`src/rtl/pwm_fade_controller.sv`:
```
// pwm_fade_controller: ramps duty_out from its current value to a target.
// Each update moves duty_out by a programmable step. Updates happen once every
// (div+1) clocks. Every new configuration is latched on cfg_valid.
// Optional feature macro: PWM_FADE_BREATHE_EN adds the cfg_breathe input.
// With breathe latched, the ramp bounces between the target and 0 until it is
// stopped by abort, reset, or a non-breathe cfg_valid.
module pwm_fade_controller #(
  parameter int                 DUTY_W     = 8,
  parameter int                 DIV_W      = 8,
  parameter logic [DUTY_W-1:0]  RESET_DUTY = '0
) (
  input  logic              clk,
  input  logic              rst_n,
  input  logic              cfg_valid,
  input  logic [DUTY_W-1:0] cfg_target,
  input  logic [3:0]        cfg_step,
  input  logic [DIV_W-1:0]  cfg_div,
`ifdef PWM_FADE_BREATHE_EN
  input  logic              cfg_breathe,
`endif
  input  logic              abort,
  output logic [DUTY_W-1:0] duty_out,
  output logic              busy,
  output logic              done
);

  typedef enum logic [1:0] {IDLE, UP, DOWN} state_t;

  state_t            state;
  logic [DIV_W-1:0]  presc;
  logic [DUTY_W-1:0] tgt;
  logic [3:0]        stp;
  logic [DIV_W-1:0]  div;

  // Current ramp endpoint. In breathe mode it alternates between tgt and 0.
  // In normal mode it is simply the latched target.
  logic [DUTY_W-1:0] goal;
  // True when the running ramp loops instead of finishing.
  logic              loop_on;
  // True when a new configuration requests a looping ramp.
  logic              cfg_loop;

`ifdef PWM_FADE_BREATHE_EN
  logic              breathe;
  logic [DUTY_W-1:0] dest;

  assign goal     = dest;
  assign loop_on  = breathe && (tgt != '0);
  assign cfg_loop = cfg_breathe && (cfg_target != '0);
`else
  assign goal     = tgt;
  assign loop_on  = 1'b0;
  assign cfg_loop = 1'b0;
`endif

  logic [3:0]        cfg_step_eff;
  logic [DUTY_W-1:0] stp_ext;
  logic [DUTY_W:0]   up_sum;
  logic [DUTY_W-1:0] dn_diff;
  logic              up_hit;
  logic              dn_hit;
  logic              tick;

  // Compute the step size, the arithmetic for both directions, and the prescaler tick.
  // The up sum is one bit wider so that it can never wrap past full scale.
  always_comb begin
    cfg_step_eff = (cfg_step == 4'd0) ? 4'd1 : cfg_step;
    stp_ext      = {{(DUTY_W-4){1'b0}}, stp};
    up_sum       = {1'b0, duty_out} + {1'b0, stp_ext};
    up_hit       = up_sum >= {1'b0, goal};
    dn_diff      = duty_out - goal;
    dn_hit       = dn_diff <= stp_ext;
    tick         = (presc == div);
  end

  // Ramp sequencer. The priority order is abort, then cfg_valid, then the prescaler tick.
  always_ff @(posedge clk or negedge rst_n) begin
    if (!rst_n) begin
      state    <= IDLE;
      duty_out <= RESET_DUTY;
      busy     <= 1'b0;
      done     <= 1'b0;
      presc    <= '0;
      tgt      <= '0;
      stp      <= '0;
      div      <= '0;
`ifdef PWM_FADE_BREATHE_EN
      breathe  <= 1'b0;
      dest     <= '0;
`endif
    end else begin
      done <= 1'b0;
      if (abort) begin
        if (state != IDLE) begin
          state <= IDLE;
          busy  <= 1'b0;
          presc <= '0;
        end
      end else if (cfg_valid) begin
        tgt   <= cfg_target;
        stp   <= cfg_step_eff;
        div   <= cfg_div;
        presc <= '0;
`ifdef PWM_FADE_BREATHE_EN
        breathe <= cfg_breathe;
        dest    <= cfg_target;
`endif
        if (cfg_target > duty_out) begin
          state <= UP;
          busy  <= 1'b1;
        end else if (cfg_target < duty_out) begin
          state <= DOWN;
          busy  <= 1'b1;
        end else if (cfg_loop) begin
          // The target is already reached, so start the looping ramp on its way down to 0.
          state <= DOWN;
          busy  <= 1'b1;
`ifdef PWM_FADE_BREATHE_EN
          dest  <= '0;
`endif
        end else begin
          state <= IDLE;
          busy  <= 1'b0;
          done  <= 1'b1;
        end
      end else if (state != IDLE) begin
        if (tick) begin
          presc <= '0;
          if ((state == UP) ? up_hit : dn_hit) begin
            duty_out <= goal;
            if (loop_on) begin
              // Reverse direction at each end of the breathe loop.
              if (goal == '0) begin
                state <= UP;
`ifdef PWM_FADE_BREATHE_EN
                dest  <= tgt;
`endif
              end else begin
                state <= DOWN;
`ifdef PWM_FADE_BREATHE_EN
                dest  <= '0;
`endif
              end
            end else begin
              state <= IDLE;
              busy  <= 1'b0;
              done  <= 1'b1;
            end
          end else if (state == UP) begin
            duty_out <= up_sum[DUTY_W-1:0];
          end else begin
            duty_out <= duty_out - stp_ext;
          end
        end else begin
          presc <= presc + 1'b1;
        end
      end
    end
  end

endmodule
```
`config.mk`:
```
export PLATFORM = ihp-sg13g2
export DESIGN_NAME = pwm_fade_controller
export DESIGN_NICKNAME = d
export VERILOG_FILES = /design/src/rtl/pwm_fade_controller.sv
export SDC_FILE = /design/constraint.sdc
export NUM_CORES = 1
export LEC_CHECK = 0
export BUFFER_PORTS_ARGS = -buffer_cell sg13g2_buf_2
export CAP_MARGIN = 15
export CORE_MARGIN = 20
export CORE_UTILIZATION = 60
export DETAILED_ROUTE_END_ITERATION = 10
export HOLD_SLACK_MARGIN = 0.12
export PLACE_DENSITY = 0.87
export SLEW_MARGIN = 0
export SYNTH_ARGS = -nofsm -noshare
export SYNTH_HDL_FRONTEND = slang
export SYNTH_SLANG_ARGS = --single-unit
```
`constraint.sdc`:
```
create_clock -name clk -period 2.65 [get_ports clk]
set_clock_uncertainty 0.15 [all_clocks]
set_input_delay 0.265 -clock clk [delete_from_list [all_inputs] [get_ports clk]]
set_output_delay 0.265 -clock clk [all_outputs]
set_load 0.01 [all_outputs]
```
== After elaboration in Yosys (flattened, before gate mapping) ==
Cells that the tools add are included.

* Output and inout bits: 10
* Flip-flop bits (word level): 40
* Word-level logic and storage cells: 62

* Reduce and logical (&&, ||, !) cells: 9
* Add/sub/neg operators: 4
* Bitwise logic cells: 2
* Muxes and demuxes: 32
* $lt $le $gt $ge: 4
* Equality and inequality tests: 3

{| class="wikitable"
|+ Operators by type and width
! kind !! count
|-
| 8-bit 2-to-1 mux || 7
|-
| 1-bit 2-to-1 mux || 16
|-
| 2-bit 2-to-1 mux || 8
|-
| 8-bit by 4-bit adder with 9-bit output || 1
|-
| 9-bit by 8-bit >= comparator with 1-bit output || 1
|-
| 8-bit by 1-bit adder with 8-bit output, second input constant || 1
|-
| 8-bit equality test || 1
|-
| 8-bit greater-than comparator || 1
|-
| 8-bit by 4-bit <= comparator with 1-bit output || 1
|-
| 8-bit < comparator || 1
|-
| 4-bit AND reduction || 2
|-
| 8-bit by 4-bit subtractor with 8-bit output || 1
|-
| 8-bit subtractor || 1
|-
| 3-bit nonzero test || 2
|-
| 4-bit zero test || 1
|-
| 4-bit 2-to-1 mux || 1
|-
| 2-bit AND reduction || 2
|-
| 2-bit nonzero test || 2
|-
| 2-bit by 1-bit equality test with 1-bit output, second input constant || 1
|-
| 2-bit by 1-bit != test with 1-bit output, second input constant || 1
|-
| 1-bit NOT || 2
|}

== Logic depth before layout (Yosys ltp) ==
Gate-level depths: netlist of the first run.

* Depth in word-level cells: 8
* Mapped depth: 13

== Least setup slack after synthesis of the first run ==
OpenSTA, ideal clock, no wires.

* Kind: reg-to-reg
* Start point: reg duty_out[0]
* End point: reg duty_out[5]
* Stages on the path, launching flop included: 14
* Buffers on the path: 4
* Slack: 0.725 ns
* Setup time: 0.132 ns
* Arrival time: 1.644 ns
* Data required time: 2.368 ns
* Cells stage by stage: dfrbpq_1 buf_16 a21o_1 a221oi_1 or3_1 buf_8 a21oi_1 xnor2_1 a221oi_1 nand3_1 buf_4 buf_8 nand4_1 nand4_1

* Cells in the longest elaborated chain, start to end: 4
* Elaborated cells on any way between the ends: 8
* Classes of those cells: add/sub: 3; order compare: 2; mux: 3

{| class="wikitable"
|+ RTL lines
! item !! RTL line !! text
|-
| from (decl) || 22 || <nowiki>output logic [DUTY_W-1:0] duty_out,</nowiki>
|-
| from (signal assigned) || 130 || <nowiki>duty_out <= goal;</nowiki>
|-
| from (signal assigned) || 150 || <nowiki>duty_out <= up_sum[DUTY_W-1:0];</nowiki>
|-
| from (signal assigned) || 152 || <nowiki>duty_out <= duty_out - stp_ext;</nowiki>
|-
| 8-bit by 4-bit adder with 9-bit output or 8-bit subtractor (tied branches) || 69, 71 ||
|-
| 9-bit by 8-bit >= comparator with 1-bit output or 8-bit by 4-bit <= comparator with 1-bit output (tied branches) || 70, 72 ||
|-
| 1-bit 2-to-1 mux || 129 || <nowiki>if ((state == UP) ? up_hit : dn_hit) begin</nowiki>
|-
| 8-bit 2-to-1 mux (*) || 129 ||
|}

Mark *: on every way between the ends. The rest lies on a longest branch, timed or not.
A chain may end at the register's enable or synchronous reset.

== Worst setup path in the final report of the first run ==
* Start point: reg duty_out[0]
* End point: reg state[1]

* Cells in the longest elaborated chain, start to end: 5
* Elaborated cells on any way between the ends: 13
* Classes of those cells: add/sub: 2; order compare: 4; mux: 5; reduce/logical: 2

{| class="wikitable"
|+ RTL lines
! item !! RTL line !! text
|-
| 8-bit by 4-bit adder with 9-bit output, or another cell as far along || 69 || <nowiki>up_sum = {1'b0, duty_out} + {1'b0, stp_ext};</nowiki>
|-
| 9-bit by 8-bit >= comparator with 1-bit output, or another cell as far along || 70 || <nowiki>up_hit = up_sum >= {1'b0, goal};</nowiki>
|-
| 1-bit 2-to-1 mux or 2-bit 2-to-1 mux (tied branches) || 129, 108 ||
|-
| 3-bit nonzero test (no line) or 2-bit 2-to-1 mux (tied branches) || n/a ||
|-
| 4-bit AND reduction (no line) or 2-bit 2-to-1 mux (tied branches) || n/a ||
|-
| to (signal assigned) || 79 || <nowiki>state <= IDLE;</nowiki>
|-
| to (signal assigned) || 134 || <nowiki>state <= UP;</nowiki>
|-
| to (signal assigned) || 139 || <nowiki>state <= DOWN;</nowiki>
|-
| to (decl) || 29 || <nowiki>state_t state;</nowiki>
|}

Several ways; a longest one is shown, not always the timed one.

==> results.json, run 1 <==
{
  "grt_pass1_vias": 3065,
  "io_pins": 34,
  "drive_above_1_share_pct": 9.853,
  "coreArea_um2": 9253,
  "cts_tree": "done",
  "synthMuxAreaShare_pct": 5.000,
  "root_buffer": "buf_4",
  "cp_data_arrival_time_ps": 2310,
  "finalHoldViolations": 0,
  "wirelength_um": 11970,
  "setup_ws_ps": 294.6,
  "die_x_um": 138.4,
  "gp_congestion": 0.5175,
  "drc_errors": 0,
  "final_common_cell": "o21ai_1",
  "syn_avg_cell_area_um2": 14.02,
  "synthCells": 414,
  "dp_slack_ps": 361.3,
  "wl_metal2_um": 6130,
  "dieArea_um2": 19150,
  "yosysSeqAreaShare_pct": 33.75,
  "grt_max_degree": 9,
  "yosysWarnings": 1,
  "synth_cell_types": 32,
  "rsz0062_at_grt": "no",
  "fillCellCount": 444,
  "powerDensity_nw_per_um2": 215.0,
  "drtIter0Drc": 308,
  "antenna_cells": 0,
  "fin_nets": 503,
  "start_kind": "flip-flop",
  "fin_crit_sh_pct": 88.88,
  "wl_per_cell_um": 25.10,
  "die_h_um": 138.4,
  "syn-cell-area_um2": 5806,
  "synth_fp_nets": 438,
  "vias": 3255,
  "routed-wl-metal3_um": 4813,
  "status": "finished clean",
  "synth_compound_area_share_pct": 16.65,
  "routed.top_layer": "Metal4",
  "clk_latency_ps": 230,
  "final_cell_mix": "o21ai_1 (48), dfrbpq_1 (40), buf_2 (35), buf_1 (32), nand2_1 (31)",
  "yosys.area_share.xor_xnor_pct": 6.500,
  "io_buffers": 33,
  "end_kind": "flip-flop",
  "fanout_violations": 0,
  "grt_usage_pct": 8.446,
  "start_util_pct": 62.75,
  "cap_violations": 0,
  "clkTransAtPathRegs_ps": 50,
  "htreeDepth": 3,
  "dr_wl_metal4_um": 1028,
  "cts_resized": 0,
  "final_antenna_net_count": 0,
  "placed_cells": 445,
  "cp.required_ps": 2610,
  "grt_overflow": 0,
  "hpwl_um": 9179,
  "drv_slew": 0,
  "setup_viol": 0,
  "clockBufferDepth": 2,
  "critPathMaxFanout": 8,
  "vias_per_cell": 6.824,
  "synth_simple_gate_area_share_pct": 29.60,
  "syn_to_final_growth_pct": 11.00,
  "fin_crit_ps": 2355,
  "leakagePower_nw": 216.8,
  "grt_pass1_wl_um": 18790,
  "peakVddDrop_mv": 2.419,
  "cts.sinks": 40,
  "drt-pass1-iter-count": 4,
  "fmax_mhz": 424.6,
  "synth_comb_area_leader": "simple AND/OR/NAND/NOR gates",
  "num_rows": 25,
  "synth-seq-cells": 40,
  "taps": 0,
  "tightest_slew_ps": 410.6,
  "setup_tns_ps": 0,
  "fin_cells": 477,
  "cts_setup_buffers": 0,
  "crit_type": "reg2reg",
  "hp-class": "reg2reg",
  "synthFlopType": "dfrbpq_1",
  "cts_buffers": 9,
  "antenna_found_initial": 0,
  "slew_headroom_pct": 83.63
}
[logic make-up after synthesis]
family                 Yosys count
AND/OR/NAND/NOR                188
buffers and inverters           50
multiplexers                    16
flip-flops                      40
XOR/XNOR                        26
AO/OA/AOI/OAI                   94
[layer usage]
layer / track usage, % / vias to the layer above
Metal1: - / 1605
Metal2: 22.58 / 1471
Metal3: 11.71 / 179
Metal4: 1.014 / 0
Metal5: 0 / -
[repair_timing]
item                                    in CTS  in global routing
endpoints found under the hold margin       25                  0
endpoints found under the setup margin       0                  0
hold buffers                                23                  0
[power breakdown]
group	switching, mW	internal, mW
combinational	0.120	0.121
sequential	0.0386	0.849
clock	0.133	0.124
total	0.291	1.09
[synth_stat cells (all sizes together), types with 15 or more instances]
library cell	instances	area share, %
mux2	16	5.0
o21ai	48	7.5
nand2b	24	3.8
nor2	29	3.6
dfrbpq	40	34
nor2b	15	2.3
nand4	18	3.4
nand3	19	3.0
xor2	16	4.0
a21oi	18	3.0
nand2	32	4.1
buf	36	7.2
[stage by stage]
stage | total power [mW] | utilization (%) | hold WS [ps] | area [µm²]
detailed placement | 1.109 | 64.18 | 152.3 | 5939
global route | 1.433 | 69.65 | 187.4 | 6445
finish | 1.386 | 69.65 | 166.9 | 6445
global placement | 1.100 | 64.18 | 150.5 | 5939
floorplan | 1.055 | - | 133.3 | 5806
CTS | 1.382 | 69.65 | 169.5 | 6445
[worst max-delay path, stage by stage, from the launching register on]
cell,delay (ps)
dfrbpq_1,260
buf_1,150
nor2b_1,70
a221oi_1,230
o21ai_1,160
a21oi_1,140
mux2_1,190
a221oi_1,270
nand2_1,110
nand3b_1,70
a21oi_1,70
dlygate4sd3_1,380
[sequential cells by signal, indices dropped and copies added, names as in the netlist]
signal    flops
state         2
stp           4
div           8
presc         8
busy          1
done          1
goal          8
duty_out      8
[final timing paths]
path	to	cells after the start	start	slack, ps
worst max register to register	state[1]	11	duty_out[0]	290
worst max-delay path	state[1]	11	duty_out[0]	290
min in group asynchronous	presc[3]	2	rst_n	480
worst min register to register	presc[7]	1	presc[7]	170
worst min-delay path	presc[7]	1	presc[7]	170
max in group asynchronous	state[1]	4	rst_n	1330
[layout make-up]
type | count | area [µm²] | area share [%]
multi-input cells | 324 | 3353 | 52.03
flip-flops and latches | 40 | 1960 | 30.41
clock buffers | 9 | 130.6 | 2.027
inverters | 14 | 76.20 | 1.182
repair buffers | 90 | 925.3 | 14.36
Power figures use the tool's default switching activity.
==> run 2, diff against run 1 <==
--- a/config.mk
+++ b/config.mk
@@ -11,7 +11,9 @@
 export CORE_UTILIZATION = 60
 export DETAILED_ROUTE_END_ITERATION = 10
 export HOLD_SLACK_MARGIN = 0.12
-export PLACE_DENSITY = 0.87
+export PLACE_DENSITY = 0.84
+export RECOVER_POWER = 100
+export SKIP_LAST_GASP = 1
 export SLEW_MARGIN = 0
 export SYNTH_ARGS = -nofsm -noshare
 export SYNTH_HDL_FRONTEND = slang
==> run 2 against run 1 <==
Effect of this change: worst setup slack got worse by 61 ps; critical path type unchanged; critical path depth did not move; design area grew 0.20%; final cell count grew 1.3%; maximum frequency fell by 2.5%; non-clock buffer count up 6; wire length rose by 2.6%; clock-buffer cell count unchanged; global-route usage is 0.30 points higher; largest power group unchanged; sequential share of layout area shrank 0.060 points.
==> results.json, run 2 (synthesis gave the netlist of run 1 again) <==
{
  "grt_overflow": 0,
  "gp_congestion": 0.5149,
  "drtIter0Drc": 222,
  "die_h_um": 138.4,
  "rsz0062_at_grt": "no",
  "dieArea_um2": 19150,
  "final_cell_mix": "buf_1 (52), o21ai_1 (48), dfrbpq_1 (40), nand2_1 (31), nor2_1 (29)",
  "cp.required_ps": 2610,
  "htreeDepth": 3,
  "fanout_violations": 0,
  "dp_slack_ps": 357.2,
  "final_antenna_net_count": 0,
  "hpwl_um": 9176,
  "status": "finished clean",
  "die_x_um": 138.4,
  "vias_per_cell": 6.669,
  "coreArea_um2": 9253,
  "cts_buffers": 9,
  "design_area_um2": 6457,
  "drc_errors": 0,
  "cts_setup_buffers": 0,
  "antenna_found_initial": 0,
  "start_kind": "flip-flop",
  "drt-pass1-iter-count": 4,
  "start_util_pct": 62.75,
  "io_buffers": 33,
  "power.total_mw": 1.394,
  "syn_to_final_growth_pct": 11.22,
  "fin_nets": 509,
  "placed_cell_area_um2": 5978,
  "drive_above_1_share_pct": 6.625,
  "grt_max_degree": 9,
  "setup_ws_ps": 233.8,
  "cts.sinks": 40,
  "vias": 3221,
  "num_rows": 25,
  "setup_viol": 0,
  "cts_tree": "done",
  "post-route-util_pct": 69.78,
  "fin_crit_ps": 2416,
  "peakVddDrop_mv": 3.876,
  "tightest_slew_ps": 471.7,
  "finalHoldViolations": 0,
  "io_pins": 34,
  "setup_tns_ps": 0,
  "grt_pass1_wl_um": 19270,
  "taps": 0,
  "crit_type": "reg2reg",
  "rrSetupSlack_ps": 230,
  "end_kind": "flip-flop",
  "cts_resized": 0,
  "hp-class": "reg2reg",
  "drv_slew": 0,
  "leakagePower_nw": 214.1,
  "fmax_mhz": 413.9,
  "powerDensity_nw_per_um2": 215.8,
  "final_common_cell": "buf_1",
  "clockBufferDepth": 2,
  "antenna_cells": 0,
  "wirelength_um": 12280,
  "critPathMaxFanout": 8,
  "cp_data_arrival_time_ps": 2370,
  "root_buffer": "buf_4",
  "clkTransAtPathRegs_ps": 50,
  "wl_per_cell_um": 25.43,
  "slew_headroom_pct": 81.19,
  "grt_pass1_vias": 3040,
  "cap_violations": 0,
  "clk_latency_ps": 230,
  "grt_usage_pct": 8.749,
  "fin_crit_sh_pct": 91.18
}
==> run 2: metrics by stage <==
stage	cells	hold WS, ps
final	483	176.2
after CTS	483	151.7
after global placement	451	154.6
after global routing	483	171.8
after detailed placement	451	158.4
after floorplan	414	133.3
==> run 2: what timing repair did <==
item,4_1_cts,5_1_grt
hold buffers,23,0
endpoints found under the hold margin,26,0
setup endpoints to repair,0,0
==> run 2: worst paths after layout <==
kind | to | depth (start not counted) | start
min | presc[7] | 1 | presc[7]
max in group asynchronous | duty_out[4] | 4 | rst_n
min reg2reg | presc[7] | 1 | presc[7]
min in group asynchronous | presc[4] | 2 | rst_n
max reg2reg | duty_out[2] | 11 | stp[0]
max | duty_out[2] | 11 | stp[0]
==> run 2: per-layer routing <==
| metal | global-route usage, % | wire, µm | vias to the layer above | part of all wire [%] |
|---|---|---|---|---|
| Metal1 | - | - | 1620 | - |
| Metal2 | 24.52 | 6670 | 1457 | 54 |
| Metal3 | 12.07 | 4872 | 144 | 40 |
| Metal4 | 0 | 739 | 0 | 6.0 |
| Metal5 | 0 | 0 | - | 0 |
==> run 2: report_power, final <==
| group | internal (mW) | switching, mW | total (mW) |
|---|---|---|---|
| sequential | 0.849 | 0.0407 | 0.890 |
| clock | 0.125 | 0.138 | 0.262 |
| combinational | 0.120 | 0.121 | 0.242 |
==> run 2: final cells by class <==
cell class / count / area [µm²]
sequential: 40 / 1960
fill: 456 / 2796
inverter: 14 / 76.20
timing repair buffer: 96 / 943.5
multi-input combinational: 324 / 3348
clock buffer: 9 / 130.6
==> run 2: worst max-delay path, cell delays in order, from the launching register on <==
cell      delay, ps
dfrbpq_1        230
a21o_1          150
a221oi_1        300
or3_1           240
a21oi_2         140
nand3_1          80
nand4_1         150
a21oi_1         310
buf_1           240
buf_1           120
nand4_1         120
nand4_1          70
==> run 3, diff against run 2 <==
--- a/config.mk
+++ b/config.mk
@@ -8,10 +8,10 @@
 export BUFFER_PORTS_ARGS = -buffer_cell sg13g2_buf_2
 export CAP_MARGIN = 15
 export CORE_MARGIN = 20
-export CORE_UTILIZATION = 60
+export CORE_UTILIZATION = 28
 export DETAILED_ROUTE_END_ITERATION = 10
 export HOLD_SLACK_MARGIN = 0.12
-export PLACE_DENSITY = 0.84
+export PLACE_DENSITY = 0.45
 export RECOVER_POWER = 100
 export SKIP_LAST_GASP = 1
 export SLEW_MARGIN = 0
==> run 3 against run 2 <==
Effect of this change: sequential share of layout area rose by 1.1 points; register-to-register slack better by 60 ps; sequential power is essentially flat.
==> results.json, run 3 (synthesis gave the netlist of run 1 again) <==
{
  "status": "finished clean",
  "min_to": "goal[4]",
  "fmax_mhz": 425.2,
  "r2r-start": "duty_out[0]",
  "hold_depth": 3,
  "critPathMaxFanout": 8,
  "coreArea_um2": 20070,
  "cts.sinks": 40,
  "setup_ws_ps": 297.9,
  "htreeDepth": 3,
  "crit_family": "simple AND/OR/NAND/NOR gates",
  "rsz0062_at_grt": "no",
  "grt_overflow": 0,
  "grt_usage_pct": 5.147,
  "dp_slack_ps": 346.1,
  "clockBufferDepth": 2,
  "antenna_cells": 0,
  "setup_viol": 0,
  "cts_buffers": 9,
  "fin_crit_ps": 2352,
  "drt-pass1-iter-count": 4,
  "fillCellCount": 1393,
  "powerDensity_nw_per_um2": 244.3,
  "drive_above_1_share_pct": 7.127,
  "reg2reg_depth": 11,
  "fanout_violations": 0,
  "grt_max_degree": 9,
  "grt_pass1_wl_um": 20020,
  "clkTransAtPathRegs_ps": 30,
  "io_pins": 34,
  "hold_start": "cfg_target[4]",
  "cap_violations": 0,
  "drtIter0Drc": 100,
  "cts_setup_buffers": 0,
  "cts_tree": "done",
  "wl_per_cell_um": 26.97,
  "final_common_cell": "buf_1",
  "start_util_pct": 28.93,
  "final_antenna_net_count": 0,
  "dieArea_um2": 33860,
  "wirelength_um": 12490,
  "placed_cells": 450,
  "end_kind": "flip-flop",
  "finalHoldViolations": 0,
  "rrSetupSlack_ps": 300,
  "grtUsagemetal4_pct": 0,
  "cts_resized": 0,
  "worstPathCellList": "buf_1 -> and3_1 -> a221oi_1 -> or3_1 -> a21oi_1 -> xnor2_1 -> a221oi_1 -> nand3_1 -> buf_1 -> nand4_1 -> nand4_1",
  "cp.required_ps": 2540,
  "grt.metal3_usage_pct": 8.081,
  "io_buffers": 33,
  "leakagePower_nw": 883.8,
  "root_buffer": "buf_8",
  "start_kind": "flip-flop",
  "antenna_found_initial": 0,
  "cp_slowest_cell": "nand3_1",
  "fin_cells": 463,
  "final_cell_mix": "buf_1 (51), o21ai_1 (48), dfrbpq_1 (40), nand2_1 (31), nor2_1 (29)",
  "setup_tns_ps": 0,
  "num_rows": 37,
  "peakVddDrop_mv": 2.548,
  "timing.rr.end": "duty_out[1]",
  "cp_data_arrival_time_ps": 2240,
  "worst-path-buf-inv": 2,
  "grt_pass1_vias": 3111,
  "fin_crit_sh_pct": 88.76,
  "slew_headroom_pct": 83.42,
  "tightest_slew_ps": 415.7,
  "die_x_um": 184,
  "die_h_um": 184,
  "crit_type": "reg2reg",
  "vias_per_cell": 6.503,
  "grt.busiest_layer": "Metal2",
  "taps": 0,
  "hpwl_um": 10040,
  "clk_latency_ps": 170,
  "cpPeakStageDelay_ps": 290,
  "drc_errors": 0,
  "drv_slew": 0,
  "syn_to_final_growth_pct": 7.250,
  "fin_nets": 489,
  "hp-class": "in2reg",
  "gp_congestion": 0.4912,
  "use_metal2_pct": 13.09,
  "vias": 3011
}
-- run 3: worst reg2reg max path, stage delays in order (launching register included) --
cell and delay, ps:
dfrbpq_1 220, buf_1 150, and3_1 110, a221oi_1 230
or3_1 250, a21oi_1 100, xnor2_1 100, a221oi_1 240
nand3_1 290, buf_1 200, nand4_1 70, nand4_1 110
-- run 3: area by class of cell --
class,count,area [µm²],area share [%]
Sequential cell,40,1960,31.47
Inverter,14,76.20,1.224
Multi-Input combinational cell,324,3353,53.85
Clock buffer,9,212.3,3.409
Timing Repair Buffer,76,626.0,10.05
-- run 3: worst max path at each step --
stage	from	endpoint	slack, ps	cells after the start
floorplan	duty_out[0]	duty_out[5]	720	13
global placement	duty_out[0]	duty_out[1]	410	11
detailed placement	duty_out[0]	duty_out[7]	350	11
CTS	duty_out[0]	duty_out[7]	320	11
global route	duty_out[0]	duty_out[7]	110	11
finish	duty_out[0]	duty_out[1]	300	11
-- run 3: power breakdown --
| part | switching [mW] | internal, mW | total (mW) |
|---|---|---|---|
| logic | 0.118 | 0.105 | 0.223 |
| registers | 0.0393 | 0.852 | 0.891 |
| clock network | 0.157 | 0.249 | 0.407 |
| total | 0.315 | 1.21 | 1.52 |
-- run 3: timing repair --
item / in CTS / in global routing
hold buffers: 4 / 0
hold endpoints to repair: 4 / 0
setup endpoints to repair: 0 / 0
-- run 3: per-stage QoR --
stage | hold WS (ps) | instance area, µm² | util, % | total power, mW
2_1_floorplan | 133.3 | 5806 | - | 1.055
6_report | 131.9 | 6227 | 31.02 | 1.521
5_1_grt | 120.4 | 6227 | 31.02 | 1.583
4_1_cts | 121.2 | 6249 | 31.13 | 1.535
3_3_place_gp | 154.9 | 5971 | 29.75 | 1.117
3_5_place_dp | 151.7 | 5971 | 29.75 | 1.118
-- run 3: metal layers --
| metal | vias up | wire length (µm) | share of wire, % |
|---|---|---|---|
| Metal1 | 1586 | - | - |
| Metal2 | 1385 | 6898 | 55 |
| Metal4 | 0 | 164 | 1.3 |
| Metal3 | 40 | 5425 | 43 |
| Metal5 | - | 0 | 0 |
